Note: the PDK is modified. The flow below ran on ASAP7 with modified .lib files, in which the cells' delays, pin capacitances and power were randomly rescaled. The results are therefore not those of the original ASAP7. The other PDK files (.lef, .gds, wire RC) are unchanged.

`src/rtl/nec_stack_sequencer.sv`:
```
// Multi-register stack transfer engine: walks a slot bitmask and issues one stack
// bus word per set slot, pre-decrementing SP on push and post-incrementing on pop.
module nec_stack_sequencer #(
    parameter int unsigned       SLOTS        = 16,
    parameter int unsigned       DATA_W       = 16,
    parameter int unsigned       SP_STEP      = 2,
    parameter logic [SLOTS-1:0]  DISCARD_MASK = 16'h0010
) (
    input  logic                       clk,
    input  logic                       reset_n,
    input  logic                       start,
    input  logic                       dir,
    input  logic [SLOTS-1:0]           mask,
    input  logic [15:0]                sp_in,
    output logic                       busy,
    output logic                       done,
    output logic [$clog2(SLOTS)-1:0]   slot,
    input  logic [DATA_W-1:0]          reg_rd_data,
    output logic                       reg_wr,
    output logic [DATA_W-1:0]          reg_wr_data,
    output logic                       bus_req,
    output logic                       bus_we,
    output logic [15:0]                bus_addr,
    output logic [DATA_W-1:0]          bus_wdata,
    input  logic                       bus_ack,
    input  logic [DATA_W-1:0]          bus_rdata,
    output logic [15:0]                sp_out,
    output logic                       sp_wr
);

    localparam int unsigned SW   = $clog2(SLOTS);
    localparam logic [15:0] STEP = 16'(SP_STEP);

    typedef enum logic [1:0] {
        IDLE = 2'd0,
        BUS  = 2'd1,
        DONE = 2'd2
    } state_t;

    state_t           state_q, state_d;
    logic             dir_q, dir_d;
    logic [SLOTS-1:0] pending_q, pending_d;
    logic [15:0]      sp_q, sp_d;

    logic [SW-1:0]    slot_enc;
    logic [SLOTS-1:0] slot_oh;
    logic [SLOTS-1:0] pending_left;
    logic             found;
    logic             ack_cycle;

    // Push walks lowest-first, pop highest-first, so pop undoes a matching push.
    always_comb begin
        slot_enc = '0;
        found    = 1'b0;
        for (int unsigned i = 0; i < SLOTS; i++) begin
            if (pending_q[i]) begin
                if (dir_q) begin
                    slot_enc = SW'(i);
                end else if (!found) begin
                    slot_enc = SW'(i);
                    found    = 1'b1;
                end
            end
        end
    end

    always_comb begin
        slot_oh           = '0;
        slot_oh[slot_enc] = 1'b1;
    end

    assign pending_left = pending_q & ~slot_oh;
    assign ack_cycle    = (state_q == BUS) && bus_ack;

    always_comb begin
        state_d   = state_q;
        dir_d     = dir_q;
        pending_d = pending_q;
        sp_d      = sp_q;
        unique case (state_q)
            IDLE: begin
                if (start) begin
                    dir_d     = dir;
                    pending_d = mask;
                    if (mask != '0) begin
                        state_d = BUS;
                        sp_d    = dir ? sp_in : (sp_in - STEP);
                    end else begin
                        state_d = DONE;
                        sp_d    = sp_in;
                    end
                end
            end
            BUS: begin
                if (bus_ack) begin
                    pending_d = pending_left;
                    // Push stops decrementing on the last slot so SP ends at the last written word.
                    if (dir_q) begin
                        sp_d = sp_q + STEP;
                    end else if (pending_left != '0) begin
                        sp_d = sp_q - STEP;
                    end
                    if (pending_left == '0) begin
                        state_d = DONE;
                    end
                end
            end
            DONE: begin
                state_d = IDLE;
            end
            default: begin
                state_d = IDLE;
            end
        endcase
    end

    always_ff @(posedge clk or negedge reset_n) begin
        if (!reset_n) begin
            state_q   <= IDLE;
            dir_q     <= 1'b0;
            pending_q <= '0;
            sp_q      <= '0;
        end else begin
            state_q   <= state_d;
            dir_q     <= dir_d;
            pending_q <= pending_d;
            sp_q      <= sp_d;
        end
    end

    always_comb begin
        busy        = (state_q != IDLE);
        done        = (state_q == DONE);
        sp_wr       = (state_q == DONE);
        slot        = slot_enc;
        bus_req     = (state_q == BUS);
        bus_we      = (state_q == BUS) && !dir_q;
        bus_addr    = sp_q;
        bus_wdata   = reg_rd_data;
        sp_out      = sp_q;
        reg_wr      = ack_cycle && dir_q && !DISCARD_MASK[slot_enc];
        reg_wr_data = reg_wr ? bus_rdata : '0;
    end

endmodule

```
`config.mk`:
```
export PLATFORM = asap7
export DESIGN_NAME = nec_stack_sequencer
export DESIGN_NICKNAME = d
export VERILOG_FILES = /design/src/rtl/nec_stack_sequencer.sv
export SDC_FILE = /design/constraint.sdc
export NUM_CORES = 1
export LEC_CHECK = 0
export BUFFER_PORTS_ARGS = -buffer_cell BUFx2_ASAP7_75t_R
export CAP_MARGIN = 20
export CORE_MARGIN = 1.5
export CORE_UTILIZATION = 40
export CORNER = TC
export CTS_BUF_LIST = BUFx2_ASAP7_75t_R
export CTS_CLUSTER_DIAMETER = 5
export DETAILED_ROUTE_END_ITERATION = 8
export PLACE_DENSITY = 0.65
export RECOVER_POWER = 50
export SYNTH_ARGS = -nofsm -noshare
export SYNTH_HDL_FRONTEND = slang
export SYNTH_SLANG_ARGS = --single-unit
export TC_NLDM_LIB_FILES = /design/modified/asap7sc7p5t_AO_RVT_TT_nldm_211120.lib /design/modified/asap7sc7p5t_INVBUF_RVT_TT_nldm_220122.lib /design/modified/asap7sc7p5t_OA_RVT_TT_nldm_211120.lib /design/modified/asap7sc7p5t_SIMPLE_RVT_TT_nldm_211120.lib /design/modified/asap7sc7p5t_SEQ_RVT_TT_nldm_220123.lib
export TNS_END_PERCENT = 20
```
`constraint.sdc`:
```
# times in ps, capacitances in fF
create_clock -name clk -period 660 [get_ports clk]
set_input_delay 66 -clock clk [delete_from_list [all_inputs] [get_ports clk]]
set_output_delay 66 -clock clk [all_outputs]
set_load 2 [all_outputs]
```
`asap7_excerpts/config.mk`:
```
# Some lines of asap7/config.mk
# The design's config.mk overrides what is set with ?=.
export DONT_USE_CELLS          = *x1p*_ASAP7* *xp*_ASAP7*
export DONT_USE_CELLS          += SDF* ICG*
export IO_PLACER_H             ?= M4
export IO_PLACER_V             ?= M5
export PLACE_DENSITY ?= 0.60
export MIN_ROUTING_LAYER       ?= M2
export MIN_CLK_ROUTING_LAYER   ?= M4
export MAX_ROUTING_LAYER       ?= M7
```
`asap7_excerpts/tech.lef`:
```
# Some lines of asap7/lef/asap7_tech_1x_201209.lef
LAYER M2
  TYPE ROUTING ;
  DIRECTION HORIZONTAL ;
  WIDTH 0.018 ;
  PITCH 0.045 0.036 ;
END M2
LAYER M3
  TYPE ROUTING ;
  DIRECTION VERTICAL ;
  PITCH 0.036 ;
  WIDTH 0.018 ;
END M3
LAYER M4
  TYPE ROUTING ;
  DIRECTION HORIZONTAL ;
  PITCH 0.048 ;
  WIDTH 0.024 ;
END M4
LAYER M5
  TYPE ROUTING ;
  DIRECTION VERTICAL ;
  PITCH 0.048 ;
  WIDTH 0.024 ;
END M5
LAYER M6
  TYPE ROUTING ;
  DIRECTION HORIZONTAL ;
  PITCH 0.064 ;
  WIDTH 0.032 ;
END M6
LAYER M7
  TYPE ROUTING ;
  DIRECTION VERTICAL ;
  PITCH 0.064 ;
  WIDTH 0.032 ;
  TYPE ROUTING ;
  DIRECTION VERTICAL ;
END M7
# Some lines of asap7/lef/asap7sc7p5t_28_R_1x_220121a.lef
SITE asap7sc7p5t
  CLASS CORE ;
  SIZE 0.054 BY 0.270 ;
END asap7sc7p5t
```
`asap7_excerpts/setRC.tcl`:
```
# Some lines of asap7/setRC.tcl
# Resistance in kohm and capacitance in fF, per um of wire. Final timing uses extracted values instead.
set_layer_rc -layer M2 -resistance 4.62311E-02 -capacitance 1.84542E-01
set_layer_rc -layer M3 -resistance 3.63251E-02 -capacitance 1.53955E-01
set_layer_rc -layer M4 -resistance 2.03083E-02 -capacitance 1.89434E-01
set_layer_rc -layer M5 -resistance 1.93005E-02 -capacitance 1.71593E-01
set_layer_rc -layer M6 -resistance 1.18619E-02 -capacitance 1.76146E-01
set_layer_rc -layer M7 -resistance 1.25311E-02 -capacitance 1.47030E-01
set_wire_rc -signal -resistance 3.23151E-02 -capacitance 1.73323E-01
set_wire_rc -clock -resistance 5.13971E-02 -capacitance 1.44549E-01
```
`asap7_excerpts/modified/cells.lib`:
```
/* modified .lib (not the original values) */
/* An excerpt, not the whole library; the values are the modified ones that the flow read. Cells:
   for some kinds of gate, the type with the most instances after synthesis of the first run. It
   also covers part of the worst setup path after layout of the first run. Some of that path's arcs
   have their delay table, with only the index points near the path's slews and loads. Of an arc's
   conditions, only those that set its delay on the path are kept. The other tables are samples, cut
   to their first index points. Units and nominal conditions, the same in each file, are given once.
   Everything else is left out. */
/* /design/modified/asap7sc7p5t_AO_RVT_TT_nldm_211120.lib (modified) */
library (asap7sc7p5t_AO_RVT_TT_nldm_211120) {
  delay_model : table_lookup;
  capacitive_load_unit (1,ff);
  leakage_power_unit : "1pW";
  time_unit : "1ps";
  voltage_unit : "1V";
  nom_voltage : 0.7;
  lu_table_template (delay_template_7x7_x1) {
    variable_1 : input_net_transition;
    variable_2 : total_output_net_capacitance;
  }
  power_lut_template (power_template_7x7_x1) {
    variable_1 : input_transition_time;
    variable_2 : total_output_net_capacitance;
  }
  cell (AO21x1_ASAP7_75t_R) {
    area : 0.08748;
    leakage_power () {
      value : 78.8665;
    }
    pin (Y) {
      direction : output;
      function : "(A1 * A2) + (B)";
      internal_power () {
        related_pin : "B";
        when : "(!A1 * !A2)";
        rise_power (power_template_7x7_x1) {
          index_1 ("5, 10, 20");
          index_2 ("0.72, 1.44");
          values ( \
            "0.0950077, 0.0988184", \
            "0.0910973, 0.0946928", \
            "0.0872658, 0.0902961" \
          );
        }
      }
    }
    pin (A1) {
      direction : input;
      capacitance : 0.617188;
    }
    pin (A2) {
      direction : input;
      capacitance : 0.632722;
    }
    pin (B) {
      direction : input;
      capacitance : 0.633518;
    }
  }
  cell (AO221x1_ASAP7_75t_R) {
    area : 0.1458;
    pin (Y) {
      direction : output;
      function : "(A1 * A2) + (B1 * B2) + (C)";
      timing () {
        related_pin : "C";
        timing_sense : positive_unate;
        timing_type : combinational;
        when : "(A1 * !A2 * B1 * !B2)";
        cell_fall (delay_template_7x7_x1) {
          index_1 ("5, 10, 20, 40");
          index_2 ("0.72, 1.44");
          values ( \
            "27.2822, 30.6144", \
            "28.4342, 31.7811", \
            "30.7194, 34.0816", \
            "35.1268, 38.4857" \
          );
        }
      }
    }
    pin (A1) {
      direction : input;
      capacitance : 0.52382;
    }
    pin (A2) {
      direction : input;
      capacitance : 0.485743;
    }
    pin (B1) {
      direction : input;
      capacitance : 0.574798;
    }
    pin (B2) {
      direction : input;
      capacitance : 0.538299;
    }
    pin (C) {
      direction : input;
      capacitance : 0.53464;
    }
  }
}
/* /design/modified/asap7sc7p5t_INVBUF_RVT_TT_nldm_220122.lib (modified) */
library (asap7sc7p5t_INVBUF_RVT_TT_nldm_211120) {
  lu_table_template (delay_template_7x7_x1) {
    variable_1 : input_net_transition;
    variable_2 : total_output_net_capacitance;
  }
  power_lut_template (power_template_7x7_x1) {
    variable_1 : input_transition_time;
    variable_2 : total_output_net_capacitance;
  }
  cell (BUFx2_ASAP7_75t_R) {
    area : 0.0729;
    leakage_power () {
      value : 105.048;
    }
    pin (Y) {
      direction : output;
      function : "A";
      internal_power () {
        related_pin : "A";
        rise_power (power_template_7x7_x1) {
          index_1 ("5, 10, 20");
          index_2 ("1.44, 2.88, 5.76");
          values ( \
            "0.166841, 0.17482, 0.182025", \
            "0.163342, 0.170658, 0.178817", \
            "0.156059, 0.160729, 0.165968" \
          );
        }
      }
    }
    pin (A) {
      direction : input;
      capacitance : 0.673192;
    }
  }
  cell (BUFx3_ASAP7_75t_R) {
    area : 0.08748;
    pin (Y) {
      direction : output;
      function : "A";
      timing () {
        related_pin : "A";
        timing_sense : positive_unate;
        timing_type : combinational;
        cell_rise (delay_template_7x7_x1) {
          index_1 ("40, 80, 160");
          index_2 ("11.52, 23.04, 46.08");
          values ( \
            "34.1938, 47.2419, 73.0789", \
            "40.3433, 53.4157, 79.3121", \
            "48.6937, 61.7211, 87.709" \
          );
        }
      }
    }
    pin (A) {
      direction : input;
      capacitance : 0.793283;
    }
  }
  cell (INVx1_ASAP7_75t_R) {
    area : 0.04374;
    leakage_power () {
      value : 19.4403;
    }
    pin (Y) {
      direction : output;
      function : "!A";
      timing () {
        related_pin : "A";
        timing_sense : negative_unate;
        timing_type : combinational;
        cell_rise (delay_template_7x7_x1) {
          index_1 ("10, 20");
          index_2 ("1.44, 2.88, 5.76");
          values ( \
            "12.0805, 18.0054, 29.8875", \
            "15.8793, 22.0112, 33.7558" \
          );
        }
      }
    }
    pin (A) {
      direction : input;
      capacitance : 0.818305;
    }
  }
}
/* /design/modified/asap7sc7p5t_OA_RVT_TT_nldm_211120.lib (modified) */
library (asap7sc7p5t_OA_RVT_TT_nldm_211120) {
  lu_table_template (delay_template_7x7_x1) {
    variable_1 : input_net_transition;
    variable_2 : total_output_net_capacitance;
  }
  cell (OA211x2_ASAP7_75t_R) {
    area : 0.11664;
    pin (Y) {
      direction : output;
      function : "(A1 * B * C) + (A2 * B * C)";
      timing () {
        related_pin : "A2";
        timing_sense : positive_unate;
        timing_type : combinational;
        cell_fall (delay_template_7x7_x1) {
          index_1 ("5, 10, 20, 40");
          index_2 ("1.44, 2.88, 5.76, 11.52, 23.04, 46.08");
          values ( \
            "28.0864, 31.6201, 37.2786, 46.7869, 64.1647, 97.7861", \
            "29.2694, 32.7926, 38.4397, 48.0111, 65.3825, 99.0081", \
            "31.8562, 35.3755, 41.0298, 50.605, 67.9883, 101.605", \
            "37.7841, 41.2597, 46.9164, 56.2319, 73.7733, 107.468" \
          );
        }
      }
    }
    pin (A1) {
      direction : input;
      capacitance : 0.644281;
    }
    pin (A2) {
      direction : input;
      capacitance : 0.682319;
    }
    pin (B) {
      direction : input;
      capacitance : 0.519832;
    }
    pin (C) {
      direction : input;
      capacitance : 0.533879;
    }
  }
  cell (OA21x2_ASAP7_75t_R) {
    area : 0.10206;
    leakage_power () {
      value : 74.6852;
    }
    pin (Y) {
      direction : output;
      function : "(A1 * B) + (A2 * B)";
    }
    pin (A1) {
      direction : input;
      capacitance : 0.732183;
    }
    pin (A2) {
      direction : input;
      capacitance : 0.772056;
    }
    pin (B) {
      direction : input;
      capacitance : 0.755903;
    }
  }
}
/* /design/modified/asap7sc7p5t_SIMPLE_RVT_TT_nldm_211120.lib (modified) */
library (asap7sc7p5t_SIMPLE_RVT_TT_nldm_211120) {
  lu_table_template (delay_template_7x7_x1) {
    variable_1 : input_net_transition;
    variable_2 : total_output_net_capacitance;
  }
  cell (AND2x2_ASAP7_75t_R) {
    area : 0.08748;
    leakage_power () {
      value : 115.335;
    }
    pin (Y) {
      direction : output;
      function : "(A * B)";
      timing () {
        related_pin : "B";
        timing_sense : positive_unate;
        timing_type : combinational;
        cell_rise (delay_template_7x7_x1) {
          index_1 ("40, 80, 160");
          index_2 ("1.44, 2.88");
          values ( \
            "22.7648, 25.6245", \
            "28.0217, 30.9126", \
            "34.9328, 37.9827" \
          );
        }
      }
    }
    pin (A) {
      direction : input;
      capacitance : 0.594491;
    }
    pin (B) {
      direction : input;
      capacitance : 0.647376;
    }
  }
  cell (FAx1_ASAP7_75t_R) {
    area : 0.20412;
    leakage_power () {
      value : 123.07;
    }
    pin (CON) {
      direction : output;
      function : "(!A * !B) + (!A * !CI) + (!B * !CI)";
      timing () {
        related_pin : "A";
        timing_sense : negative_unate;
        timing_type : combinational;
        cell_rise (delay_template_7x7_x1) {
          index_1 ("5, 10, 20");
          index_2 ("0.72, 1.44, 2.88");
          values ( \
            "15.7377, 20.3543, 29.5371", \
            "17.0486, 21.7093, 30.8808", \
            "19.3943, 24.0491, 33.2571" \
          );
        }
      }
    }
    pin (SN) {
      direction : output;
      function : "(A * B * !CI) + (A * !B * CI) + (!A * B * CI) + (!A * !B * !CI)";
    }
    pin (A) {
      direction : input;
      capacitance : 1.73561;
    }
    pin (B) {
      direction : input;
      capacitance : 1.89687;
    }
    pin (CI) {
      direction : input;
      capacitance : 1.41974;
    }
  }
  cell (NAND2x1_ASAP7_75t_R) {
    area : 0.08748;
    leakage_power () {
      value : 36.4942;
    }
    pin (Y) {
      direction : output;
      function : "(!A) + (!B)";
      timing () {
        related_pin : "A";
        timing_sense : negative_unate;
        timing_type : combinational;
        cell_rise (delay_template_7x7_x1) {
          index_1 ("5, 10");
          index_2 ("0.72, 1.44");
          values ( \
            "10.1696, 13.0745", \
            "11.8506, 14.8509" \
          );
        }
      }
    }
    pin (A) {
      direction : input;
      capacitance : 0.960478;
    }
    pin (B) {
      direction : input;
      capacitance : 0.960621;
    }
  }
  cell (NOR2x1_ASAP7_75t_R) {
    area : 0.08748;
    leakage_power () {
      value : 35.287;
    }
    pin (Y) {
      direction : output;
      function : "(!A * !B)";
      timing () {
        related_pin : "A";
        timing_sense : negative_unate;
        timing_type : combinational;
        cell_rise (delay_template_7x7_x1) {
          index_1 ("5, 10, 20");
          index_2 ("0.72, 1.44, 2.88");
          values ( \
            "6.2674, 8.16202, 11.8945", \
            "7.28277, 9.19235, 12.9442", \
            "8.89489, 11.0198, 14.7917" \
          );
        }
      }
    }
    pin (A) {
      direction : input;
      capacitance : 0.881197;
    }
    pin (B) {
      direction : input;
      capacitance : 0.895118;
    }
  }
  cell (OR4x1_ASAP7_75t_R) {
    area : 0.10206;
    leakage_power () {
      value : 40.8604;
    }
    pin (Y) {
      direction : output;
      function : "(A) + (B) + (C) + (D)";
      timing () {
        related_pin : "A";
        timing_sense : positive_unate;
        timing_type : combinational;
        cell_rise (delay_template_7x7_x1) {
          index_1 ("5, 10");
          index_2 ("0.72, 1.44, 2.88");
          values ( \
            "9.04265, 11.0967, 14.9981", \
            "10.1782, 12.2225, 16.1276" \
          );
        }
      }
    }
    pin (A) {
      direction : input;
      capacitance : 0.733295;
    }
    pin (B) {
      direction : input;
      capacitance : 0.678782;
    }
    pin (C) {
      direction : input;
      capacitance : 0.673766;
    }
    pin (D) {
      direction : input;
      capacitance : 0.697695;
    }
  }
  cell (TIEHIx1_ASAP7_75t_R) {
    area : 0.04374;
    leakage_power () {
      value : 0.491026;
    }
    pin (H) {
      direction : output;
      function : "1";
    }
  }
  cell (XNOR2x2_ASAP7_75t_R) {
    area : 0.16038;
    leakage_power () {
      value : 153.749;
    }
    pin (Y) {
      direction : output;
      function : "(A * B) + (!A * !B)";
      timing () {
        related_pin : "A";
        timing_sense : positive_unate;
        timing_type : combinational;
        when : "B";
        cell_rise (delay_template_7x7_x1) {
          index_1 ("5, 10, 20");
          index_2 ("1.44, 2.88");
          values ( \
            "15.194, 17.7582", \
            "15.9951, 18.559", \
            "17.5549, 20.1103" \
          );
        }
      }
    }
    pin (A) {
      direction : input;
      capacitance : 1.01156;
    }
    pin (B) {
      direction : input;
      capacitance : 0.977962;
    }
  }
}
/* /design/modified/asap7sc7p5t_SEQ_RVT_TT_nldm_220123.lib (modified) */
library (asap7sc7p5t_SEQ_RVT_TT_nldm_220123) {
  lu_table_template (delay_template_7x7) {
    variable_1 : input_net_transition;
    variable_2 : total_output_net_capacitance;
  }
  power_lut_template (passive_power_template_7x1) {
    variable_1 : input_transition_time;
  }
  cell (DFFASRHQNx1_ASAP7_75t_R) {
    area : 0.37908;
    leakage_power () {
      value : 199.103;
    }
    pin (QN) {
      direction : output;
      function : "IQN";
      timing () {
        related_pin : "CLK";
        timing_sense : non_unate;
        timing_type : rising_edge;
        cell_rise (delay_template_7x7) {
          index_1 ("10, 20, 40");
          index_2 ("2.88, 5.76, 11.52");
          values ( \
            "49.3805, 59.8204, 77.7866", \
            "51.8695, 62.3058, 80.287", \
            "55.9943, 66.4336, 84.397" \
          );
        }
      }
    }
    pin (CLK) {
      direction : input;
      capacitance : 0.453641;
      internal_power () {
        when : "(!D * !RESETN * !SETN * !QN)";
        rise_power (passive_power_template_7x1) {
          index_1 ("5, 10");
          values ( \
            "0.256333, 0.253544" \
          );
        }
      }
    }
    pin (D) {
      direction : input;
      capacitance : 0.550445;
    }
    pin (RESETN) {
      direction : input;
      capacitance : 0.724994;
    }
    pin (SETN) {
      direction : input;
      capacitance : 1.05786;
    }
    ff (IQN,IQNN) {
      clear : "!SETN";
      clocked_on : "CLK";
      next_state : "!D";
      preset : "!RESETN";
    }
  }
}
```
# results with the modified .lib
### After elaboration in Yosys (flattened, before gate mapping)

Memories as Yosys holds them, arrays and structs flattened.
Cells that the tools add are included.

| operators by class | value |
|---|---|
| $add $sub $neg | 3 |
| order comparisons | 2 |
| equal/unequal tests | 6 |
| mux-type cells | 94 |
| bitwise logic cells | 2 |
| reduce and logical (&&, ||, !) cells | 17 |

Operators with widths:

| cell | number |
|---|---|
| $mux W4 | 42 |
| $mux W16 | 9 |
| $pmux W16 S2 | 2 |
| $mux W1 | 35 |
| $reduce_bool A16 Y1 | 2 |
| $sub A16 B2 Y16 const B | 2 |
| $add A16 B2 Y16 const B | 1 |
| $and A16 B16 Y16 | 1 |
| $logic_not A16 Y1 | 1 |
| $not A16 Y16 | 1 |
| $mux W2 | 4 |
| $reduce_and A3 Y1 | 2 |
| $logic_and A1 B1 Y1 | 5 |
| $lt A4 B5 Y1 const B | 1 |
| $demux W1 S4 | 1 |
| $ge A4 B1 Y1 const B | 1 |
| $ne A2 B1 Y1 const B | 2 |
| $pmux W2 S2 | 1 |
| $reduce_and A4 Y1 | 1 |
| $reduce_bool A2 Y1 | 2 |
| $ne A3 B1 Y1 const B | 1 |
| $eq A2 B1 Y1 const B | 1 |
| $eq A2 B2 Y1 const B | 1 |
| $logic_not A1 Y1 | 2 |
| 3 further kinds | 3 |

| word-level totals | value |
|---|---|
| bits in registers | 35 |
| memory bits (read-only) | 16 |
| input port bits | 69 |
| memories kept | 1 |

Memories:

| name | depth | bits a word | read ports | clocked after Yosys merged registers in | write ports | RTL line | text |
|---|---|---|---|---|---|---|---|
| (no name shown) | 16 | 1 | 1 | 0 | 0 | 141 | `reg_wr = ack_cycle && dir_q && !DISCARD_MASK[slot_enc];` |

### Logic depth before layout (Yosys ltp)

Gate-level depths: netlist of the first run.

| depth | value |
|---|---|
| depth in word-level cells | 58 |
| mapped depth | 21 |
| gate-level depth less buffers | 19 |

### Worst setup path before layout of the first run

No wires, ideal clock.

| timing | value |
|---|---|
| kind | register to register |
| start point | register dir_q |
| end point | register sp_q[14] (netlist: bus_addr[14]) |
| library setup time | 6.5 ps |
| arrival time | 489.0 ps |
| data required time | 653.5 ps |
| slack | 164.5 ps |
| stages on the path, launching flop included | 21 |
| path buffers | 2 |
| period minus slack after synthesis | 495.5 ps |
| cells stage by stage | DFFASRHQNx1 BUFx6f INVx5 BUFx4f FAx1 INVx1 AND4x1 OA21x2 AO21x1 FAx1 INVx1 FAx1 INVx1 FAx1 INVx1 OR4x1 OR3x1 AND3x1 OR3x1 OA211x2 AO221x1 |

| on the way | value |
|---|---|
| longest elaborated chain between the ends | 56 |
| elaborated cells between the ends (all ways) | 88 |
| those cells by class | 2 x order compare; 1 x eq/ne; 80 x mux; 2 x bitwise; 3 x reduce/logical |

RTL lines:

| what | RTL line | text |
|---|---|---|
| start: declaration | 41 | `logic dir_q, dir_d;` |
| start signal: assignment | 125 | `dir_q <= dir_d;` |
| $mux W1 | 57 | `if (dir_q) begin` |
| $mux W1 | 56 | `if (pending_q[i]) begin` |
| $mux W1 | 59 | `end else if (!found) begin` |
| $mux W1 | 57 |  |
| $mux W1 | 56 |  |
| $mux W4 | 59 |  |
| $mux W4 | 57 |  |
| $mux W4 | 56 |  |
| (+40 left out) | -- |  |
| $logic_and A1 B1 Y1 (implied by the code) | 69 | `slot_oh[slot_enc] = 1'b1;` |
| $mux W1 (implied by the code) | 69 |  |
| $demux W1 S4 | 69 |  |
| $not A16 Y16 | 72 | `assign pending_left = pending_q & ~slot_oh;` |
| $and A16 B16 Y16 | 72 |  |
| $reduce_bool A16 Y1 | 100 | `end else if (pending_left != '0) begin` |
| $ne A3 B1 Y1 (no line) | -- |  |
| $reduce_and A4 Y1 (no line) | -- |  |
| end signal: assignment | 127 | `sp_q <= sp_d;` |
| end: declaration | 43 | `logic [15:0] sp_q, sp_d;` |

Parallel ways exist; a longest one is shown, timed or not. The select of a mux whose other input is x is not followed.
A chain may end at the register's enable or synchronous reset.

### Worst setup path in the final report of the first run

| timing | value |
|---|---|
| start point | register dir_q |
| end point | output port reg_wr_data[9] |

| on the way | value |
|---|---|
| longest elaborated chain between the ends | 52 |
| elaborated cells between the ends (all ways) | 81 |
| those cells by class | 77 x mux; 3 x reduce/logical; 1 x memory |

RTL lines:

| what | RTL line | text |
|---|---|---|
| $mux W1 | 57 |  |
| $mux W1 | 56 |  |
| $mux W1 | 59 |  |
| $mux W1 | 57 |  |
| $mux W1 | 56 |  |
| $mux W4 | 59 |  |
| $mux W4 | 57 |  |
| $mux W4 | 56 |  |
| (+36 left out) | -- |  |
| $mux W4 | 59 |  |
| $mux W4 | 57 |  |
| $mux W4 | 56 |  |
| $mem_v2 Z16 W1 | -- |  |
| $mux W1 (implied by the code) | 141 |  |
| $logic_not A1 Y1 | 141 |  |
| $logic_and A1 B1 Y1 (*) | 141 |  |
| $mux W16 (*) | 142 | `reg_wr_data = reg_wr ? bus_rdata : '0;` |
| end: declaration | 20 | `output logic [DATA_W-1:0] reg_wr_data,` |

Mark *: on every way between the ends. The rest lies on a longest branch, timed or not. The select of a mux whose other input is x is not followed.

### Use of the excerpt's cells after synthesis of the first run

Instances and area:

| cell type | number | area (sq um) |
|---|---|---|
| AO21x1 | 49 | 4.287 |
| BUFx2 | 49 | 3.572 |
| INVx1 | 46 | 2.012 |
| AND2x2 | 36 | 3.149 |
| DFFASRHQNx1 | 35 | 13.268 |
| NAND2x1 | 19 | 1.662 |
| OA21x2 | 16 | 1.633 |
| OR4x1 | 15 | 1.531 |
| NOR2x1 | 14 | 1.225 |
| OA211x2 | 13 | 1.516 |
| XNOR2x2 | 11 | 1.764 |
| AO221x1 | 6 | 0.875 |
| FAx1 | 5 | 1.021 |
| BUFx3 | 3 | 0.262 |
| TIEHIx1 | 1 | 0.044 |
| other types (30) | 165 | 19.566 |
| all cells | 483 | 57.387 |

### Cell delays on the worst setup path of the routed design of the first run

Loads are pin plus wire capacitance. Wire resistance can move a delay away from a plain table lookup.

| launch | value |
|---|---|
| kind | register to output |
| launch clock arrival | 46.3 ps |

Arcs:

| cell type | pins | edge in and out | wire delay to the input (ps) | input slew (ps) | load capacitance (fF) | cell delay (ps) | output arrival (ps) |
|---|---|---|---|---|---|---|---|
| DFFASRHQNx1 | CLK -> QN | rise -> rise | 0.0 | 27.8 | 4.70 | 59.9 | 106.2 |
| BUFx3 | A -> Y | rise -> rise | 0.2 | 42.2 | 24.92 | 42.7 | 149.2 |
| AOI21x1 | B -> Y | rise -> fall | 14.0 | 83.5 | 0.72 | 17.7 | 180.9 |
| OA211x2 | A2 -> Y | fall -> fall | 0.0 | 21.3 | 0.74 | 30.5 | 211.5 |
| AO221x1 | C -> Y | fall -> fall | 0.1 | 12.2 | 0.96 | 30.0 | 241.6 |
| OA211x2 | A2 -> Y | fall -> fall | 0.1 | 13.8 | 12.23 | 48.2 | 289.9 |
| AND2x4 | A -> Y | fall -> fall | 3.6 | 49.9 | 2.72 | 26.1 | 319.6 |
| AND2x2 | B -> Y | fall -> fall | 0.4 | 8.6 | 3.35 | 18.8 | 338.8 |
| INVx1 | A -> Y | fall -> rise | 0.2 | 14.0 | 1.48 | 13.7 | 352.8 |
| AND4x1 | D -> Y | rise -> rise | 0.1 | 17.5 | 13.38 | 64.6 | 417.4 |
| AND2x2 | B -> Y | rise -> rise | 3.7 | 103.4 | 0.88 | 28.9 | 450.0 |
| BUFx2 | A -> Y | rise -> rise | 0.1 | 9.6 | 2.34 | 17.6 | 467.7 |

| at the end point | value |
|---|---|
| arrival time | 468.0 ps |
| data required time | 594.0 ps |
| slack | 126.0 ps |

# results with the modified .lib
==> results of run 1 <==
## power by group through the flow
stage          sequential (µW)  clock, µW  combinational [µW]
2_1_floorplan              108          0                 457
3_3_place_gp               128          0                 473
4_1_cts                    127       33.7                 476
3_5_place_dp               129          0                 474
5_1_grt                    130       35.6                 497
6_report                   128       32.8                 475
## sequential cells by signal, indices dropped and copies added (netlist names)
register / count
bus_addr: 16
state_q: 2
pending_q: 16
dir_q: 1
## cells by family (layout without fill, tap and decap cells)
family / Yosys count / count (layout) / share of synthesized area
and+or+nand+nor: 162 / 162 / 0.270
AOI/OAI and AO/OA: 154 / 154 / 0.306
buffers and inverters: 111 / 167 / 0.133
DFF: 35 / 35 / 0.231
xor gates and xnor gates: 15 / 15 / 0.0419
adders and majority gates: 5 / 5 / 0.0178
other: 1 / 35 / 0.000762
## worst register-to-register path, stage by stage (launching register included)
cell and delay, ps:
DFFASRHQNx1 60, INVx5 32, FAx1 38, INVx1 31, AND4x1 21, OA21x2 20
AO21x1 23, FAx1 18, INVx1 18, FAx1 20, INVx1 27, FAx1 36
INVx1 21, OR4x1 30, OR3x1 24, AND3x1 14, OR3x1 19, OA211x2 31
AO221x1 27
## final cells by class
type,count,area (µm²)
Fill cell,762,73.9
Multi-Input combinational cell,336,36.4
Sequential cell,35,13.3
Timing Repair Buffer,112,8.19
Tap cell,86,2.51
Inverter,47,2.11
Tie cell,35,1.53
Clock buffer,7,0.510
Clock inverter,1,0.0583
## Yosys cell counts, types with 13 or more instances
library cell and n:
OR4x1 15, OR2x2 14, AND2x2 36, INVx1 46, NOR2x1 14, BUFx2 49, DFFASRHQNx1 35, AO21x1 49
AOI21x1 27, NAND2x1 19, OR3x1 15, AND3x1 16, OA21x2 16, OA211x2 13, AND4x1 18
## metrics by stage
stage,std cells,setup WS (ps)
after floorplan,517,165
after global placement,651,163
after detailed placement,651,154
after CTS,659,129
after global routing,659,109
final,659,126
## per-layer routing
| layer | up-vias | GRT usage | wire length [µm] |
|---|---|---|---|
| M1 | 1814 | - | - |
| M2 | 2720 | 0.189 | 568 |
| M3 | 353 | 0.157 | 720 |
| M4 | 86 | 0.0240 | 184 |
| M5 | 4 | 0.0283 | 74 |
| M6 | 0 | 0.000550 | 0 |
| M7 | - | 0 | 0 |
## worst max-delay path by stage
stage | startpoint | endpoint | slack [ps] | depth (start not counted)
floorplan | dir_q | bus_addr[14] | 165 | 20
global placement | dir_q | bus_addr[14] | 163 | 18
detailed placement | dir_q | bus_addr[14] | 154 | 18
CTS | pending_q[5] | reg_wr_data[9] | 129 | 10
global route | dir_q | reg_wr_data[10] | 109 | 11
finish | dir_q | reg_wr_data[9] | 126 | 11
==> run metrics, run 1 <==
die width 15.0 µm; hold path cells 2; maximum root-to-sink buffer count 2; number of buffer cells added on primary ports 110; critical path class reg -> out; fin crit period 534 ps; count of maximum capacitance violations 0; clock tree from TritonCTS done; final hold vios 0; Area contributors post-synth DFFASRHQNx1 23%, AO21x1 7.5%, BUFx2 6.2%; clock network latency to the later pin of the worst-skew pair 47 ps; global placer's final weighted congestion 0.586; reg-to-reg setup timing slack 146 ps; number of synthesized register bits 35; Max-Slew Margin vs Limit 0.522; Max Freq 1.87 GHz; worst clock skew on the final layout 4.17 ps; crit path launch type flop; slew at the pin closest to its max-slew limit 153 ps; initial drt markers 82; most used cells in the layout excluding fill and tap cells 117 x BUFx2, 49 x AO21x1, 46 x INVx1; combined global-route utilization of all metal layers 0.0817; final-report max-slew violation count 0; area added between synthesis and finish 12.6%; fin area 64.6 µm²; Reg power frac 0.201; slowest stage cell, crit path AND4x1; cell accounting for the most synthesized area DFFASRHQNx1; Post-Synthesis Mean Instance Area 0.119 µm²; post-route core utilization 0.466; critical path buffer and inverter count 3; Reg clk slew, reported paths 29 ps; post-detailed-placement half-perimeter wirelength 1.22 mm; wire length per cell after detailed routing 2.35 µm; logic depth of the worst register-to-register path 18; post-synthesis async set-or-reset flop share 1.00; hold bufs inserted after CTS 0; maximum fanout encountered on the critical timing path 27; post-synthesis instance total 483; final cycle utilization of the critical path 0.809; Routed Antenna Nets 0; Setup Buffers After CTS 0; Detailed Route WL 1.55 mm; # H-tree levels 2; Worst Path Required 594 ps; most common library cell in the layout ignoring fill and taps BUFx2; top-level I/O count 143; floorplan die area 224 µm²; number of CTS-inserted buffers 5; die height 15.0 µm; worst-path cell chain BUFx3, AOI21x1, OA211x2, AO221x1, OA211x2, AND2x4, AND2x2, INVx1, AND4x1, AND2x2, BUFx2; post-cts resize count 0; # clock sinks 35; core area 139 µm²; cell class contributing the biggest share of worst-path delay simple AND/OR/NAND/NOR gates; type of the tightest min-delay check in -> reg; sequential-to-total area share from yosys stat 0.231; Static Leakage 0.0338 µW; worst-case hold slack 37.3 ps; residual DRC count 0; fraction of final layout cells sized beyond drive strength 1 0.400; switch share 0.541; critical path capture point type output port; prevailing post-synth register cell DFFASRHQNx1; share of power burned in combinational logic 0.747; first-pass GRT wire length 2.40 mm; nets@finish 646; number of iterations in the first detailed-routing pass 4; sum of negative setup slack 0 ps; Root Driver BUFx2; startpoint of the worst hold path mask[3]; P per Cell Area 9840 mW/mm²; clock group share of total power 0.052; Yosys top cell area share 0.231; routed via count 4977; worst flop-to-flop path endpoint bus_addr[14]; synthesis warning total 1; net switching power 344 µW; maximum number of pins on one net before global-route repair 40; Cell Int Power 292 µW; VDD IR-drop max 3870 µV; hold worst-path end pending_q[3]; effective utilization at floorplan 0.414; unrepaired setup endpoints after global routing no; post-layout total power 636 µW; Finish-stage setup viols 0; vias per cell 7.55; Reg2Reg Launch Point dir_q; number of distinct library cells after synthesis 45; vias in the first global route 4518; Congestion Overflow GR 0; placement row count 43; arrival time reported for the critical path endpoint 468 ps; synthesized cell area 57.4 µm²; slowest stage delay, CP 65 ps; result of the run completed; Ant. Diodes 0; Placed Instance Area 64.0 µm²
Note: power is estimated with default switching activity, not from simulation.
==> run 2, diff against run 1 <==
--- a/config.mk
+++ b/config.mk
@@ -5,6 +5,7 @@
 export SDC_FILE = /design/constraint.sdc
 export NUM_CORES = 1
 export LEC_CHECK = 0
+export ABC_AREA = 1
 export BUFFER_PORTS_ARGS = -buffer_cell BUFx2_ASAP7_75t_R
 export CAP_MARGIN = 20
 export CORE_MARGIN = 1.5
@@ -13,7 +14,7 @@
 export CTS_BUF_LIST = BUFx2_ASAP7_75t_R
 export CTS_CLUSTER_DIAMETER = 5
 export DETAILED_ROUTE_END_ITERATION = 8
-export PLACE_DENSITY = 0.65
+export PLACE_DENSITY = 0.67
 export RECOVER_POWER = 50
 export SYNTH_ARGS = -nofsm -noshare
 export SYNTH_HDL_FRONTEND = slang
==> constraint.sdc (replaced) <==
# times in ps, capacitances in fF
create_clock -name clk -period 490 [get_ports clk]
set_input_delay 49 -clock clk [delete_from_list [all_inputs] [get_ports clk]]
set_output_delay 49 -clock clk [all_outputs]
set_load 2 [all_outputs]
# results with the modified .lib
==> run metrics, run 2 <==
result of the run completed; first-pass GRT wire length 2.18 mm; final cycle utilization of the critical path 0.941; Placed Instance Area 69.4 µm²; hold path cells 2; Reg clk slew, reported paths 28 ps; post-detailed-placement half-perimeter wirelength 1.11 mm; number of placed instances, taps included 699; number of CTS-inserted buffers 5; Max Freq 2.17 GHz; # clock sinks 35; top-level I/O count 143; sum of negative setup slack 0 ps; maximum fanout encountered on the critical timing path 20; Root Driver BUFx2; wire length per cell after detailed routing 1.96 µm; number of distinct library cells after synthesis 44; post-synthesis instance total 510; prevailing post-synth register cell DFFASRHQNx1; fin crit period 461 ps; footprint of the multi-input gates 40.7 µm²; synthesized cell area 60.9 µm²; startpoint of the worst hold path sp_in[0]; area added between synthesis and finish 15.2%; clock tree from TritonCTS done; Detailed Route WL 1.39 mm; Congestion Overflow GR 0; Finish-stage setup viols 0; final hold vios 0; most numerous cell in the Yosys netlist NOR2x1; Reg2Reg Launch Point dir_q; fraction of final layout cells sized beyond drive strength 1 0.380; most common library cell in the layout ignoring fill and taps BUFx2; Max-Slew Margin vs Limit 0.528; effective utilization at floorplan 0.407; type of the tightest min-delay check in -> reg; final-report max-slew violation count 0; worst clock skew on the final layout 5.15 ps; critical path class reg -> out; number of buffer cells added on primary ports 110; arrival time reported for the critical path endpoint 412 ps; maximum number of pins on one net before global-route repair 36; combined global-route utilization of all metal layers 0.0727; # H-tree levels 2; nets@finish 693; reg-to-reg setup timing slack 36 ps; floorplan die area 235 µm²; commonest cells in the netlist 102 x NOR2x1, 51 x INVx1, 44 x BUFx2, 35 x DFFASRHQNx1, 33 x AND2x2; post-route non-filler standard cell count 709; die width 15.3 µm; die height 15.3 µm; fin area 70.2 µm²; most used cells in the layout excluding fill and tap cells 115 x BUFx2, 102 x NOR2x1, 51 x INVx1; critical path capture point type output port; sequential cell area 13.3 µm²; crit path launch type flop; number of synthesized register bits 35; routed via count 4627; Post-Synthesis Mean Instance Area 0.119 µm²; Ant. Diodes 0; unrepaired setup endpoints after global routing no; worst-case hold slack 19.4 ps; placement row count 45; residual DRC count 0; number of filler instances in the final layout 797; count of maximum capacitance violations 0; vias per cell 6.53; worst flop-to-flop path endpoint bus_addr[15]; synthesis warning total 1; hold worst-path end bus_addr[0]; global placer's final weighted congestion 0.513; post-synthesis async set-or-reset flop share 1.00; logic depth of the worst register-to-register path 20; core area 150 µm²; initial drt markers 78; Worst Path Required 441 ps; sequential-to-total area share from yosys stat 0.218; vias in the first global route 4478; number of iterations in the first detailed-routing pass 3; cell accounting for the most synthesized area DFFASRHQNx1; Routed Antenna Nets 0; maximum root-to-sink buffer count 2; slew at the pin closest to its max-slew limit 151 ps; Yosys top cell area share 0.218; clock network latency to the later pin of the worst-skew pair 49 ps; Area contributors post-synth DFFASRHQNx1 22%, NOR2x1 15%, NOR3x1 6.8%
-- run 2: changes by cell type in the layout (fill, tap and decap cells not counted), sizes merged, moves of 12 or more --
cell,change
AOI21,-12
AND4,-18
NOR2,+102
OR4,-13
AO21,-21
NOR3,+26
OA211,-12
-- run 2: logic make-up (layout without fill, tap and decap cells) --
logic type,count (synthesis),count (layout),share of synthesized area
compound gates,99,99,0.182
xor+xnor,23,23,0.0606
fa+ha+maj,5,5,0.0168
other cells,1,35,0.000718
simple gates,239,239,0.409
buf+inv,108,183,0.114
flops,35,35,0.218
-- run 2: stage by stage --
stage	worst slack [ps]	utilization
after global placement	41.5	0.464
final	28.7	0.469
after detailed placement	39.5	0.464
after CTS	2.34	0.467
after floorplan	1.84	-
after global routing	5.26	0.469
-- run 2: cell type report --
type                       instances  area share
multi-input combinational        366       0.579
sequential                        35       0.189
timing repair buffer             121       0.129
tap                               90      0.0374
inverter                          55      0.0366
tie                               35      0.0218
clock buffer                       5     0.00519
clock inverter                     2     0.00145
-- run 2: worst max path at each step --
stage	startpoint	cells after the start	slack, ps	to
4_1_cts	dir_q	12	2	reg_wr_data[10]
6_report	dir_q	11	29	reg_wr_data[0]
3_5_place_dp	dir_q	20	39	bus_addr[15]
5_1_grt	dir_q	11	5	reg_wr_data[0]
3_3_place_gp	dir_q	20	42	bus_addr[15]
2_1_floorplan	dir_q	21	2	bus_addr[15]
-- run 2: worst max-delay path, cell delays in order, from the launching register on --
cell,delay [ps]
DFFASRHQNx1,61
INVx5,14
BUFx4f,32
AOI21x1,27
OR3x2,35
AOI21x1,34
NOR2x2,19
INVx3,17
NAND2x2,17
OA211x2,51
AND2x2,25
BUFx2,18
-- run 2: what timing repair did --
action	4_1_cts	5_1_grt
setup endpoints to repair	0	17
setup buffers	0	3
gates resized for setup	0	1
hold buffers	0	0
-- run 2: per-layer routing --
layer | wire length [µm] | track usage
M5 | 66 | 0.0248
M7 | 0 | 0
M6 | 0 | 0.00109
M3 | 672 | 0.148
M2 | 500 | 0.157
M4 | 148 | 0.0222
Power of run 2 is left out: the tool's default activity adds up to more than one toggle a clock period on the data nets, which glitch-free logic cannot reach.
==> run 3, diff against run 2 <==
--- a/config.mk
+++ b/config.mk
@@ -5,7 +5,7 @@
 export SDC_FILE = /design/constraint.sdc
 export NUM_CORES = 1
 export LEC_CHECK = 0
-export ABC_AREA = 1
+export ABC_AREA = 0
 export BUFFER_PORTS_ARGS = -buffer_cell BUFx2_ASAP7_75t_R
 export CAP_MARGIN = 20
 export CORE_MARGIN = 1.5
# results with the modified .lib
==> run metrics, run 3 (synthesis gave the netlist of run 1 again) <==
result of the run completed; slew at the pin closest to its max-slew limit 150 ps; floorplan die area 224 µm²; routed via count 4950; vias in the first global route 4579; core area 139 µm²; fin crit period 485 ps; Routed Antenna Nets 0; Cell Int Power 410 µW; count of maximum capacitance violations 0; # H-tree levels 2; Max Freq 2.06 GHz; Congestion Overflow GR 0; VDD IR-drop max 4890 µV; final hold vios 0; Ant. Diodes 0; global placer's final weighted congestion 0.585; Finish-stage setup viols 0; combined global-route utilization of all metal layers 0.0808; vias per cell 7.36; unrepaired setup endpoints after global routing yes; net switching power 472 µW; fin area 65.9 µm²; Root Driver BUFx2; nets@finish 660; clock tree from TritonCTS done; Static Leakage 0.0357 µW; share of power burned in combinational logic 0.767; post-route non-filler standard cell count 673; Reg clk slew, reported paths 32 ps; number of iterations in the first detailed-routing pass 4; wire length per cell after detailed routing 2.28 µm; die width 15.0 µm; residual DRC count 0; maximum number of pins on one net before global-route repair 40; first-pass GRT wire length 2.38 mm; post-detailed-placement half-perimeter wirelength 1.22 mm; number of buffer cells added on primary ports 110; arrival time reported for the critical path endpoint 436 ps; reg-to-reg setup timing slack 9 ps; switch share 0.535; area added between synthesis and finish 14.9%; Worst Path Required 441 ps; Placed Instance Area 64.9 µm²; final-report max-slew violation count 0; post-layout total power 883 µW; critical path class reg -> out; setup slack after placement 6.12 ps; PnR worst setup slack 5.50 ps; fraction of final layout cells sized beyond drive strength 1 0.414; clock group share of total power 0.049; maximum fanout encountered on the critical timing path 18; Max-Slew Margin vs Limit 0.532; type of the tightest min-delay check in -> reg; placement row count 43; P per Cell Area 13400 mW/mm²; most common library cell in the layout ignoring fill and taps BUFx2; worst-case hold slack 18.1 ps; maximum root-to-sink buffer count 2; most used cells in the layout excluding fill and tap cells 115 x BUFx2, 49 x AO21x1, 47 x INVx1; initial drt markers 137; Reg power frac 0.183; number of placed instances, taps included 660; clock network latency to the later pin of the worst-skew pair 49 ps; hold bufs inserted after CTS 0; die height 15.0 µm; effective utilization at floorplan 0.414; final cycle utilization of the critical path 0.989; top-level I/O count 143; crit path launch type flop; critical path capture point type output port; number of CTS-inserted buffers 5; worst clock skew on the final layout 5.92 ps; Detailed Route WL 1.53 mm; # clock sinks 35
[run 3: critical path, cell delays in order, from the launching register on]
cell	delay (ps)
DFFASRHQNx1	67
INVx6	15
BUFx4f	30
AO31x2	44
NAND2x1	11
OA211x2	53
AND2x4	25
AND2x2	19
INVx1	14
AND4x2	50
AND2x2	24
BUFx2	17
[run 3: power groups by stage]
stage                     registers [µW]  logic, µW  clock network, µW
after floorplan                      145        617                  0
after global placement               163        666                  0
after detailed placement             164        670                  0
after CTS                            162        676               44.2
after global routing                 165        705               47.3
final                                162        677               43.5
[run 3: metrics by stage]
step | setup TNS, ps | util
global route | -92.9 | 0.476
CTS | 0 | 0.473
global placement | 0 | 0.468
floorplan | 0 | -
finish | 0 | 0.476
detailed placement | 0 | 0.468
[run 3: final cells by class]
class / count / area, µm²
multi-input combinational: 336 / 36.5
clock buffer: 5 / 0.365
sequential: 35 / 13.3
inverter: 47 / 2.13
tap: 86 / 2.51
tie: 35 / 1.53
timing repair buffer: 126 / 9.51
fill: 764 / 72.6
clock inverter: 3 / 0.160
[run 3: worst paths after layout]
kind | startpoint | end | cells after the start
worst min register to register | bus_addr[8] | bus_addr[8] | 1
worst max-delay path | dir_q | reg_wr_data[4] | 11
max in group asynchronous | reset_n | pending_q[6] | 1
worst min-delay path | mask[3] | pending_q[3] | 2
min in group asynchronous | reset_n | bus_addr[3] | 1
worst max register to register | dir_q | bus_addr[14] | 18
[run 3: repair_timing]
item	4_1_cts	5_1_grt
pin swaps	1	11
setup endpoints to repair	17	19
setup buffers	2	3
gates resized for setup	3	3
[run 3: routing by layer]
metal / global-route usage / wire (µm) / vias up
M1: - / - / 1842
M2: 0.184 / 554 / 2631
M3: 0.157 / 712 / 386
M4: 0.0259 / 200 / 89
M5: 0.0261 / 64 / 2
M6: 0.000275 / 0 / 0
M7: 0 / 0 / -
